<file path="src/rtl/motor_adc_pkg.sv">
// motor_adc_pkg
// Shared definitions for the motor ADC sample-processing blocks.
//   ADC_BITS    : width of the unsigned ADC code carried in each stream beat
//   AXIS_DATA_W : width of the AXI4-Stream tdata bus on both sides
//   outState_t  : state of the single-entry averaged-output holding register
package motor_adc_pkg;

  localparam int ADC_BITS    = 12;
  localparam int AXIS_DATA_W = 16;

  // EMPTY means no averaged beat is waiting; FULL means one is offered downstream.
  typedef enum logic {
    EMPTY = 1'b0,
    FULL  = 1'b1
  } outState_t;

endpackage

</file>
<file path="src/rtl/ocp_monitor.sv">
// ocp_monitor
// Over-threshold monitor on raw ADC samples. Counts consecutive accepted samples
// strictly above the threshold and latches a sticky fault once the run length
// reaches TRIP_COUNT.
// Ports:
//   clk, rst_n : clock and asynchronous active-low reset
//   accept     : a sample is being consumed this cycle
//   sample     : raw 12-bit ADC code of that sample
//   threshold  : trip level; a sample must exceed it to count
//   faultClr   : single-cycle clear of fault and run counter
//   fault      : latched over-threshold fault
module ocp_monitor
  import motor_adc_pkg::*;
#(
  parameter int TRIP_COUNT = 4
) (
  input  logic                clk,
  input  logic                rst_n,
  input  logic                accept,
  input  logic [ADC_BITS-1:0] sample,
  input  logic [ADC_BITS-1:0] threshold,
  input  logic                faultClr,
  output logic                fault
);

  localparam logic [3:0] TRIP_LIM = 4'(TRIP_COUNT);

  logic [3:0] tripCnt;
  logic       overThreshold;
  logic       tripEvent;
  logic [3:0] tripCntInc;

  // A trip is the accepted over-threshold sample that moves the run counter
  // from TRIP_COUNT-1 to TRIP_COUNT. Once saturated, further over-threshold
  // samples keep the counter pinned without re-triggering.
  always_comb begin
    overThreshold = sample > threshold;
    tripEvent     = accept && overThreshold && (tripCnt == TRIP_LIM - 4'd1);
    tripCntInc    = (tripCnt == TRIP_LIM) ? TRIP_LIM : tripCnt + 4'd1;
  end

  // The trip takes priority over a coinciding clear so a real overcurrent
  // event can never be masked by a clear pulse issued in the same cycle.
  always_ff @(posedge clk or negedge rst_n) begin
    if (!rst_n) begin
      tripCnt <= 4'd0;
      fault   <= 1'b0;
    end else if (tripEvent) begin
      tripCnt <= TRIP_LIM;
      fault   <= 1'b1;
    end else if (faultClr) begin
      tripCnt <= 4'd0;
      fault   <= 1'b0;
    end else if (accept) begin
      tripCnt <= overThreshold ? tripCntInc : 4'd0;
    end
  end

endmodule

</file>
<file path="src/rtl/adc_avg_ocp.sv">
// adc_avg_ocp
// Decimating boxcar averager over 2^LOG2_AVG accepted ADC samples, with a
// parallel over-threshold (overcurrent) monitor on the raw samples.
// Ports:
//   clk, rst_n      : clock and asynchronous active-low reset
//   s_axis_*        : raw sample stream; tdata[11:0] is the ADC code, tlast ignored
//   m_axis_*        : averaged stream, one-beat packets, tdata = {4'b0, avg}
//   trip_threshold  : fault level, compared against every accepted sample
//   fault_clr       : single-cycle synchronous fault clear
//   fault           : latched over-threshold fault
module adc_avg_ocp
  import motor_adc_pkg::*;
#(
  parameter int LOG2_AVG   = 3,
  parameter int TRIP_COUNT = 4
) (
  input  logic                   clk,
  input  logic                   rst_n,
  input  logic [AXIS_DATA_W-1:0] s_axis_tdata,
  input  logic                   s_axis_tvalid,
  output logic                   s_axis_tready,
  input  logic                   s_axis_tlast,
  output logic [AXIS_DATA_W-1:0] m_axis_tdata,
  output logic                   m_axis_tvalid,
  input  logic                   m_axis_tready,
  output logic                   m_axis_tlast,
  input  logic [ADC_BITS-1:0]    trip_threshold,
  input  logic                   fault_clr,
  output logic                   fault
);

  localparam int ACC_W = ADC_BITS + LOG2_AVG;

  logic [ADC_BITS-1:0] sample;
  logic [ACC_W-1:0]    acc;
  logic [ACC_W-1:0]    windowSum;
  logic [LOG2_AVG-1:0] winCnt;
  logic                lastSlot;
  logic                accept;
  logic                lastAccept;
  outState_t           state;
  outState_t           nextState;
  logic                unusedInputs;

  assign unusedInputs = ^{s_axis_tlast, s_axis_tdata[AXIS_DATA_W-1:ADC_BITS]};

  // Only the closing sample of a window needs the output register, so only it
  // stalls while an averaged beat is still waiting downstream.
  always_comb begin
    sample        = s_axis_tdata[ADC_BITS-1:0];
    windowSum     = acc + ACC_W'(sample);
    lastSlot      = (winCnt == '1);
    s_axis_tready = !(lastSlot && m_axis_tvalid && !m_axis_tready);
    accept        = s_axis_tvalid && s_axis_tready;
    lastAccept    = accept && lastSlot;
  end

  // Accumulator is wide enough for a full window of max codes, so it never
  // wraps; it restarts from zero as the closing sample is folded into the beat.
  always_ff @(posedge clk or negedge rst_n) begin
    if (!rst_n) begin
      acc    <= '0;
      winCnt <= '0;
    end else if (lastAccept) begin
      acc    <= '0;
      winCnt <= '0;
    end else if (accept) begin
      acc    <= windowSum;
      winCnt <= winCnt + 1'b1;
    end
  end

  // The output data register only loads on a closing accept; that accept is
  // impossible while a beat is pending and not being taken, so data stays
  // stable for the whole time valid is held.
  always_ff @(posedge clk or negedge rst_n) begin
    if (!rst_n) begin
      m_axis_tdata <= '0;
    end else if (lastAccept) begin
      m_axis_tdata <= {{(AXIS_DATA_W-ADC_BITS){1'b0}}, windowSum[ACC_W-1:LOG2_AVG]};
    end
  end

  // Output holding-register state.
  always_ff @(posedge clk or negedge rst_n) begin
    if (!rst_n) begin
      state <= EMPTY;
    end else begin
      state <= nextState;
    end
  end

  // A new closing accept always leaves the register FULL, whether it was empty
  // or its previous beat is being taken in the same cycle.
  always_comb begin
    nextState     = state;
    m_axis_tvalid = 1'b0;
    case (state)
      EMPTY: begin
        if (lastAccept) nextState = FULL;
      end
      FULL: begin
        m_axis_tvalid = 1'b1;
        if (!lastAccept && m_axis_tready) nextState = EMPTY;
      end
      default: nextState = EMPTY;
    endcase
    m_axis_tlast = m_axis_tvalid;
  end

  ocp_monitor #(
    .TRIP_COUNT(TRIP_COUNT)
  ) uOcpMonitor (
    .clk      (clk),
    .rst_n    (rst_n),
    .accept   (accept),
    .sample   (sample),
    .threshold(trip_threshold),
    .faultClr (fault_clr),
    .fault    (fault)
  );

endmodule

</file>
<file path="config.mk">
export PLATFORM = asap7
export DESIGN_NAME = adc_avg_ocp
export DESIGN_NICKNAME = d
export VERILOG_FILES = /design/src/rtl/motor_adc_pkg.sv /design/src/rtl/ocp_monitor.sv /design/src/rtl/adc_avg_ocp.sv
export SDC_FILE = /design/constraint.sdc
export NUM_CORES = 1
export LEC_CHECK = 0
export ABC_AREA = 1
export BUFFER_PORTS_ARGS = -buffer_cell BUFx2_ASAP7_75t_R
export CAP_MARGIN = 20
export CORE_UTILIZATION = 55
export CORNER = TC
export DETAILED_ROUTE_END_ITERATION = 12
export PLACE_DENSITY = 0.78
export SLEW_MARGIN = 25
export SYNTH_ARGS = -nofsm -noshare
export SYNTH_HDL_FRONTEND = slang
export SYNTH_SLANG_ARGS = --single-unit
</file>
<file path="constraint.sdc">
# times in ps, capacitances in fF
create_clock -name clk -period 750 [get_ports clk]
set_input_delay 225 -clock clk [delete_from_list [all_inputs] [get_ports clk]]
set_output_delay 225 -clock clk [all_outputs]
set_load 5 [all_outputs]
</file>
# == After elaboration in Yosys (flattened, before gate mapping) ==
# Cells that the tools add are included.
# word_totals
reg_bits,36
inputBits,34
output_inout_bits,20
elab_cells,42
# classes
n_addsub,3
order_cmp,1
n_eq_ne,3
n_mux,15
bitwise,1
n_reduce_logical,13
# op_table
cell,count
15-bit 2-to-1 mux,2
4-bit 2-to-1 mux,5
15-bit by 12-bit adder with 15-bit output,1
12-bit greater-than comparator,1
1-bit logical AND,7
3-bit 2-to-1 mux,2
1-bit 2-to-1 mux,5
"4-bit by 1-bit adder with 4-bit output, second input constant",1
"4-bit by 2-bit equality test with 1-bit output, second input constant",1
"4-bit by 3-bit equality test with 1-bit output, second input constant",1
2-bit nonzero test,2
"3-bit by 1-bit adder with 3-bit output, second input constant",1
"3-bit equality test, second input constant",1
1-bit logical NOT,3
3-bit nonzero test,1
1-bit one-hot mux with 2 select lines,1
1-bit inverter,1

# == Depth between registers and ports, before layout ==
# Gate-level depths: netlist (run 1).
# depth
word_depth,10
mapped_depth,11
depth_no_buf,11

# == Hierarchy ==
# From an unflattened synthesis (run 1), not the netlist that was laid out.
# unflattened
cells_unflattened,405
hier_area_um2,49.310
# modules_own_cells
mod,instances,cells_each,area_per_inst_um2,seq_area_each_um2
adc_avg_ocp,1,306,38.112,11.751
ocp_monitor,1,99,11.197,1.895

# == Worst setup path after synthesis (run 1) ==
# OpenSTA, ideal clock, no wires.
# synth_path
path_kind,input to output
from,in m_axis_tready
to,out s_axis_tready
t_arrival_ps,270.1
required_ps,525.0
setup_slack_ps,254.9
stages,2
cell_sequence,NOR2x1 > NAND2x2
# synth_between
elab_chain_cells,3
# synth_lines
item,line,source
from (decl),adc_avg_ocp.sv:25,"input logic m_axis_tready,"
1-bit logical NOT,adc_avg_ocp.sv:53,s_axis_tready = !(lastSlot && m_axis_tvalid && !m_axis_tready);
1-bit logical AND,adc_avg_ocp.sv:53,
1-bit logical NOT,adc_avg_ocp.sv:53,
to (decl),adc_avg_ocp.sv:21,"output logic s_axis_tready,"
# No other way between the ends.

# == Worst setup path in the final report (run 1) ==
# Ends and elaborated chain as after synthesis.

==> qor.csv, run 1 <==
stage;metric;value;unit
yosys;count leader, synth;INVx1;
setup_path;Critical Path Fanout Max;8;
global_routing;Overflow after GRT;0;
die;row cnt;32;
yosys;Synth area leader;DFFASRHQNx1;
setup_path;Crit path max-delay family;buffers and inverters;
yosys;Synth Register Bits;36;
global_routing;global-route wire length before repair;1.23;mm
setup_path;slowest stage delay, CP;35;ps
clock_network;H-Tree Depth;2;
final_layout;Area growth, synth to finish;14.8;%
die;die height;10.9;um
setup_path;critical path class;primary input to output pin;
global_routing;vias in the first global route;2801;
die;die extent in x;10.9;um
clock_network;clk slew on worst S/H paths;30;ps
worst_hold_path;Hold Path Class;flop to flop;
setup_path;Critical Path, Cell by Cell;BUFx2 > NOR2x1 > NAND2x2 > BUFx2;
die;die area;118;um2
clock_network;CTS tree;done;
timing;final setup vio count;0;
setup_path;worst endpoint data arrival time;319;ps
yosys;Seq/Total Area, Yosys;0.316;
routing;final wirelength;733;um
clock_network;cts bufs inserted;5;
routing;Antenna Nets Post-Route;0;
placement;IO buf count;44;
die;io pins;54;
clock_network;Post-CTS Hold Fix Bufs;0;
routing;vias;2995;
setup_path;CP required;525;ps
yosys;average size of a mapped cell;0.125;um2
timing;clk_skew;4.54;ps
placement;gp weighted congestion;0.543;
timing;FMAX;1840;MHz
die;core box area;76.0;um2
clock_network;maximum clock insertion buffer count;2;
timing;total negative setup slack;0;ps
clock_network;Clk Latency, worst-skew pair;51;ps
routing;DRC;0;
setup_path;CP bufs+invs;2;
flow_run;max-cap viol count;0;
routing;DRT iter0 DRCs;35;
timing;slew of the pin with the lowest slew margin;156;ps
final_layout;final net count;459;
timing;Final period util;0.725;
die;Initial Util;0.567;
timing;final hold vios;0;
final_layout;Layout Utilization;0.652;
pwr;Max IR drop VDD;1.82;mV
yosys;asr flop ratio synth;1.00;
global_routing;Tot GR Track Use;0.0773;
clock_network;post-CTS setup repair buffer count;0;
clock_network;CTS Sinks;36;
yosys;top area cells in the synthesized netlist;DFFASRHQNx1 (32%), NOR2x1 (7.9%), OAI21x1 (7.8%), XOR2x2 (7.8%), NAND2x1 (7.7%);
pwr;pwr dens;7770;nW/um2
routing;post-DR vias/cell;6.14;
placement;dpl hpwl;604;um
routing;First-pass DRT Iterations;4;
timing;RSZ-0062 raised after global routing;no;
clock_network;Root Buffer;BUFx2;
setup_path;cell mode on critical path;BUFx2;
placement;Placed Instance Area;48.9;um2
yosys;ys flop type;DFFASRHQNx1;
yosys;Distinct cells, synth;33;
setup_path;crit path launch type;primary input;
setup_path;nature of the critical path endpoint;output pin;
yosys;cell area after synthesis;43.2;um2
timing;count of pins over their slew limit;0;
yosys;YS warnings;1;
yosys;Post-synth top cells;INVx1 (63), NOR2x1 (39), NAND2x1 (38);
timing;fin crit period;544;ps
final_layout;n_diodes;0;
timing;Relative slew margins;0.512;
pwr;Pleak;0.0315;uW
yosys;cells after synthesis;344;
clock_network;post_cts resized;0;
final_layout;share of post-route cells with drive strength above 1;0.269;
run_status;outcome;finished clean;
yosys;Synth top area share;0.316;
setup_path;CP max-delay cell;BUFx2;
global_routing;largest net degree at the start of global routing;37;
final_layout;fill cell total of the finished layout;451;
final_layout;Finished Cell Area;49.6;um2
pwr;PnR Total Power;385;uW
routing;routed len/inst;1.50;um
-- layer usage --
layer  vias up  global-route usage  wire (um)
M7           -                   0          0
M6           0                   0          0
M5           0              0.0212         27
M4          32              0.0221         57
M3         134               0.155        359
M2        1646               0.178        289
M1        1183                   -          -
-- path summary, 6_finish.rpt --
| path | startpoint | to | slack [ps] | cells past startpoint |
|---|---|---|---|---|
| max | m_axis_tready | s_axis_tready | 206 | 4 |
| min in group asynchronous | rst_n | m_axis_tdata[8] | 196 | 1 |
| max in group asynchronous | rst_n | m_axis_tdata[1] | 519 | 1 |
| min | acc[1] | acc[1] | 59 | 1 |
| max reg2reg | winCnt[0] | m_axis_tdata[6] | 421 | 7 |
| min reg2reg | acc[1] | acc[1] | 59 | 1 |
-- flip-flops by register name, indices dropped and copies added, names as in the netlist --
register,flops
acc,15
m_axis_tdata,12
state,1
uOcpMonitor.fault,1
uOcpMonitor.tripCnt,4
winCnt,3
-- kinds of logic after synthesis --
logic type               share of synthesized area
AND/OR/NAND/NOR                              0.242
AO/OA/AOI/OAI                                0.213
buffers and inverters                       0.0946
flip-flops                                   0.316
XOR/XNOR                                     0.115
adder cells (fa/ha/maj)                     0.0169
other                                      0.00203
-- layout by cell type (no fill, tap or decap), types with 7 or more instances in the layout --
cell | netlist | final
XNOR2x2 | 10 | 10
TIEHIx1 | 1 | 36
OAI21x1 | 29 | 29
OR3x1 | 9 | 9
XOR2x2 | 21 | 21
DFFASRHQNx1 | 36 | 36
AND2x2 | 7 | 7
BUFx2 | 7 | 50
NAND2x1 | 38 | 38
AOI21x1 | 24 | 24
AO21x1 | 14 | 14
NOR2x1 | 39 | 39
INVx1 | 63 | 63
-- through the flow --
stage	setup WS [ps]	instances	hold slack [ps]
5_1_grt	202	488	61.3
6_report	206	488	58.9
2_1_floorplan	255	382	57.7
4_1_cts	207	488	59.2
3_3_place_gp	208	481	59.1
3_5_place_dp	208	481	60.6
-- cell type report --
type,count,area [um2],area share
repair buffers,45,3.30,0.0665
well taps,64,1.87,0.0377
tie cells,40,1.75,0.0353
flip-flops and latches,36,13.6,0.275
inverters,67,3.02,0.0609
clock buffers,7,0.642,0.0129
multi-input cells,229,25.3,0.511
-- power breakdown --
part | internal (uW) | switching (uW) | leakage, uW
Combinational | 102 | 142 | 0.0247
Clock | 13.7 | 17.5 | 0.000716
Sequential | 88.0 | 21.6 | 0.00607
(Power assumes the default switching activity.)
==> inputs of run 2 (changes only) <==
Settings changed: CORE_UTILIZATION 55 to 52, PLACE_DENSITY 0.78 to 0.77.
Clock period 750 ps to 440 ps, I/O delays scaled along.
==> run 2 against run 1 <==
Compared with the run above:
- final cell count is 0.61% higher
- worst hold slack got worse by 0.66 ps
- global-route usage down 0.068 points
- flip-flop and latch count unchanged
- clock skew rose by 0.57 ps
- critical path type is now flop to output pin
- highest routed layer unchanged
==> qor.csv, run 2 (synthesized netlist as in run 1, its figures left out) <==
stage;metric;value;unit;change
setup_path;worst r2r src;acc[0];;
routing;vias;2881;;-3.8%
final_layout;Layout Utilization;0.617;;-0.0351
setup_path;FF-to-FF setup slack;140;ps;-281 ps
routing;First-pass DRT Iterations;3;;-1
flow_run;max-cap viol count;0;;unchanged
clock_network;cts bufs inserted;5;;unchanged
timing;FMAX;2700;MHz;
clock_network;Root Buffer;BUFx2;;
die;core box area;80.8;um2;+6.3%
setup_path;CP Launch Point;winCnt[0];;
clock_network;post-CTS setup repair buffer count;0;;unchanged
routing;post-DR vias/cell;5.87;;-4.4%
routing;M4 wire length;42;um;-26%
setup_path;crit path launch type;flop;;
pwr;Combinational Power Share;0.623;;-0.012
clock_network;clk slew on worst S/H paths;37;ps;+7 ps
final_layout;Area growth, synth to finish;15.5;%;
clock_network;CTS tree;done;;
global_routing;Tot GR Track Use;0.0766;;-0.000676
die;Initial Util;0.534;;-0.0336
clock_network;post_cts resized;0;;unchanged
final_layout;most common cell after layout, fill and taps aside;INVx1;;
die;io pins;54;;unchanged
die;die height;11.1;um;+2.3%
run_status;outcome;finished clean;;
global_routing;Overflow after GRT;0;;unchanged
die;row cnt;33;;+3.1%
placement;gp weighted congestion;0.549;;+0.99%
pwr;Max IR drop VDD;2.96;mV;+62%
final_layout;Reg with most FFs;acc;;
setup_path;slowest stage delay, CP;78;ps;+43 ps
clock_network;CTS Sinks;36;;unchanged
setup_path;CP required;308;ps;-217 ps
pwr;part of the power in the clock network;0.099;;+0.018
timing;slew of the pin with the lowest slew margin;167;ps;+10.4 ps
pwr;Internal;355;uW;+74%
pwr;Pleak;0.0318;uW;+1.0%
routing;DRT iter0 DRCs;52;;+49%
setup_path;CP bufs+invs;1;;-1
timing;RSZ-0062 raised after global routing;no;;
setup_path;CP Capture Point;s_axis_tready;;
routing;M3 WL;402;um;+12%
routing;routed len/inst;1.48;um;-1.2%
pwr;pwr dens;13400;nW/um2;+72%
setup_path;Reg-to-Reg End;acc[10];;
final_layout;n_diodes;0;;unchanged
timing;count of pins over their slew limit;0;;unchanged
pwr;Sequential Power Share;0.278;;-0.006
setup_path;number of cells on the critical path;4;;unchanged
timing;total negative setup slack;0;ps;unchanged
global_routing;vias in the first global route;2843;;+1.5%
final_layout;final net count;459;;unchanged
die;die area;123;um2;+4.7%
routing;Antenna Nets Post-Route;0;;unchanged
clock_network;H-Tree Depth;2;;unchanged
placement;IO buf count;44;;unchanged
timing;clk_skew;5.12;ps;+0.571 ps
pwr;Sw Share;0.467;;-0.00278
pwr;net switching power;311;uW;+72%
setup_path;Critical Path Fanout Max;8;;unchanged
timing;Relative slew margins;0.480;;-0.0324
setup_path;reg2reg path depth;11;;+4
final_layout;Top Registers;acc x15, m_axis_tdata x12, uOcpMonitor.tripCnt x4;;
die;die extent in x;11.1;um;+2.3%
timing;Final period util;0.842;;
routing;M2 wire length;256;um;-11%
clock_network;Post-CTS Hold Fix Bufs;0;;unchanged
setup_path;worst endpoint data arrival time;238;ps;-80 ps
routing;DRC;0;;unchanged
clock_network;maximum clock insertion buffer count;2;;unchanged
clock_network;Clk Latency, worst-skew pair;54;ps;+3 ps
placement;dpl hpwl;611;um;+1.1%
setup_path;Crit path max-delay family;flip-flops;;
worst_hold_path;Hold Path Class;flop to flop;;
routing;top sig layer;M5;;
worst_hold_path;Hold Startpoint;acc[1];;
final_layout;share of post-route cells with drive strength above 1;0.271;;+0.00172
timing;final hold vios;0;;unchanged
final_layout;Largest register FFs;15;;unchanged
setup_path;critical path class;flop to output pin;;
routing;final wirelength;729;um;-0.55%
setup_path;CP max-delay cell;DFFASRHQNx1;;
setup_path;nature of the critical path endpoint;output pin;;
timing;fin crit period;370;ps;
final_layout;commonest cells after routing, fill and taps aside;INVx1 (63), BUFx2 (49), NOR2x1 (39);;
global_routing;largest net degree at the start of global routing;37;;unchanged
timing;final setup vio count;0;;unchanged
setup_path;Critical Path, Cell by Cell;NOR2x2 > AND2x4 > NAND2x2 > BUFx2;;
global_routing;global-route wire length before repair;1.25;mm;+1.3%
## run 2: cell types whose count changed in the layout (fill, tap and decap cells not counted), sizes merged
cell,before,now
INV,67,68
## run 2: layout make-up
cell class                 count  area, um2
timing repair buffer          45       3.30
sequential                    36       13.6
inverter                      67       3.02
tap                           66       1.92
fill                         433       31.0
multi-input combinational    229       25.3
clock buffer                   7      0.744
clock inverter                 1      0.117
tie                           40       1.75
## run 2: how the worst min path moves through the flow
stage	slack, ps	cells after the start	endpoint
after floorplan	58	1	acc[1]
after global placement	60	1	acc[1]
after detailed placement	60	1	acc[1]
after CTS	58	1	acc[1]
after global routing	59	1	acc[1]
final	58	1	acc[1]
## run 2: power groups by stage
stage	logic (uW)	clock network, uW	registers, uW
5_1_grt	435	69.3	188
2_1_floorplan	366	0	184
3_5_place_dp	417	0	189
4_1_cts	418	66.7	185
6_report	415	66.0	185
3_3_place_gp	414	0	188
## run 2: metrics by stage
step	hold slack [ps]	area (um2)	std cells	power, uW	worst slack (ps)
CTS	58.4	49.8	491	670	68.0
global placement	59.7	49.0	483	602	57.8
finish	58.2	49.8	491	666	69.6
floorplan	57.7	44.8	382	550	92.6
global route	59.1	49.8	491	692	58.5
detailed placement	60.4	49.0	483	605	55.0
## run 2: layer usage
layer | vias to the layer above | GRT usage
M3 | 110 | 0.175
M5 | 0 | 0.0198
M6 | 0 | 0
M1 | 1184 | -
M7 | - | 0
M2 | 1548 | 0.154
M4 | 39 | 0.0197
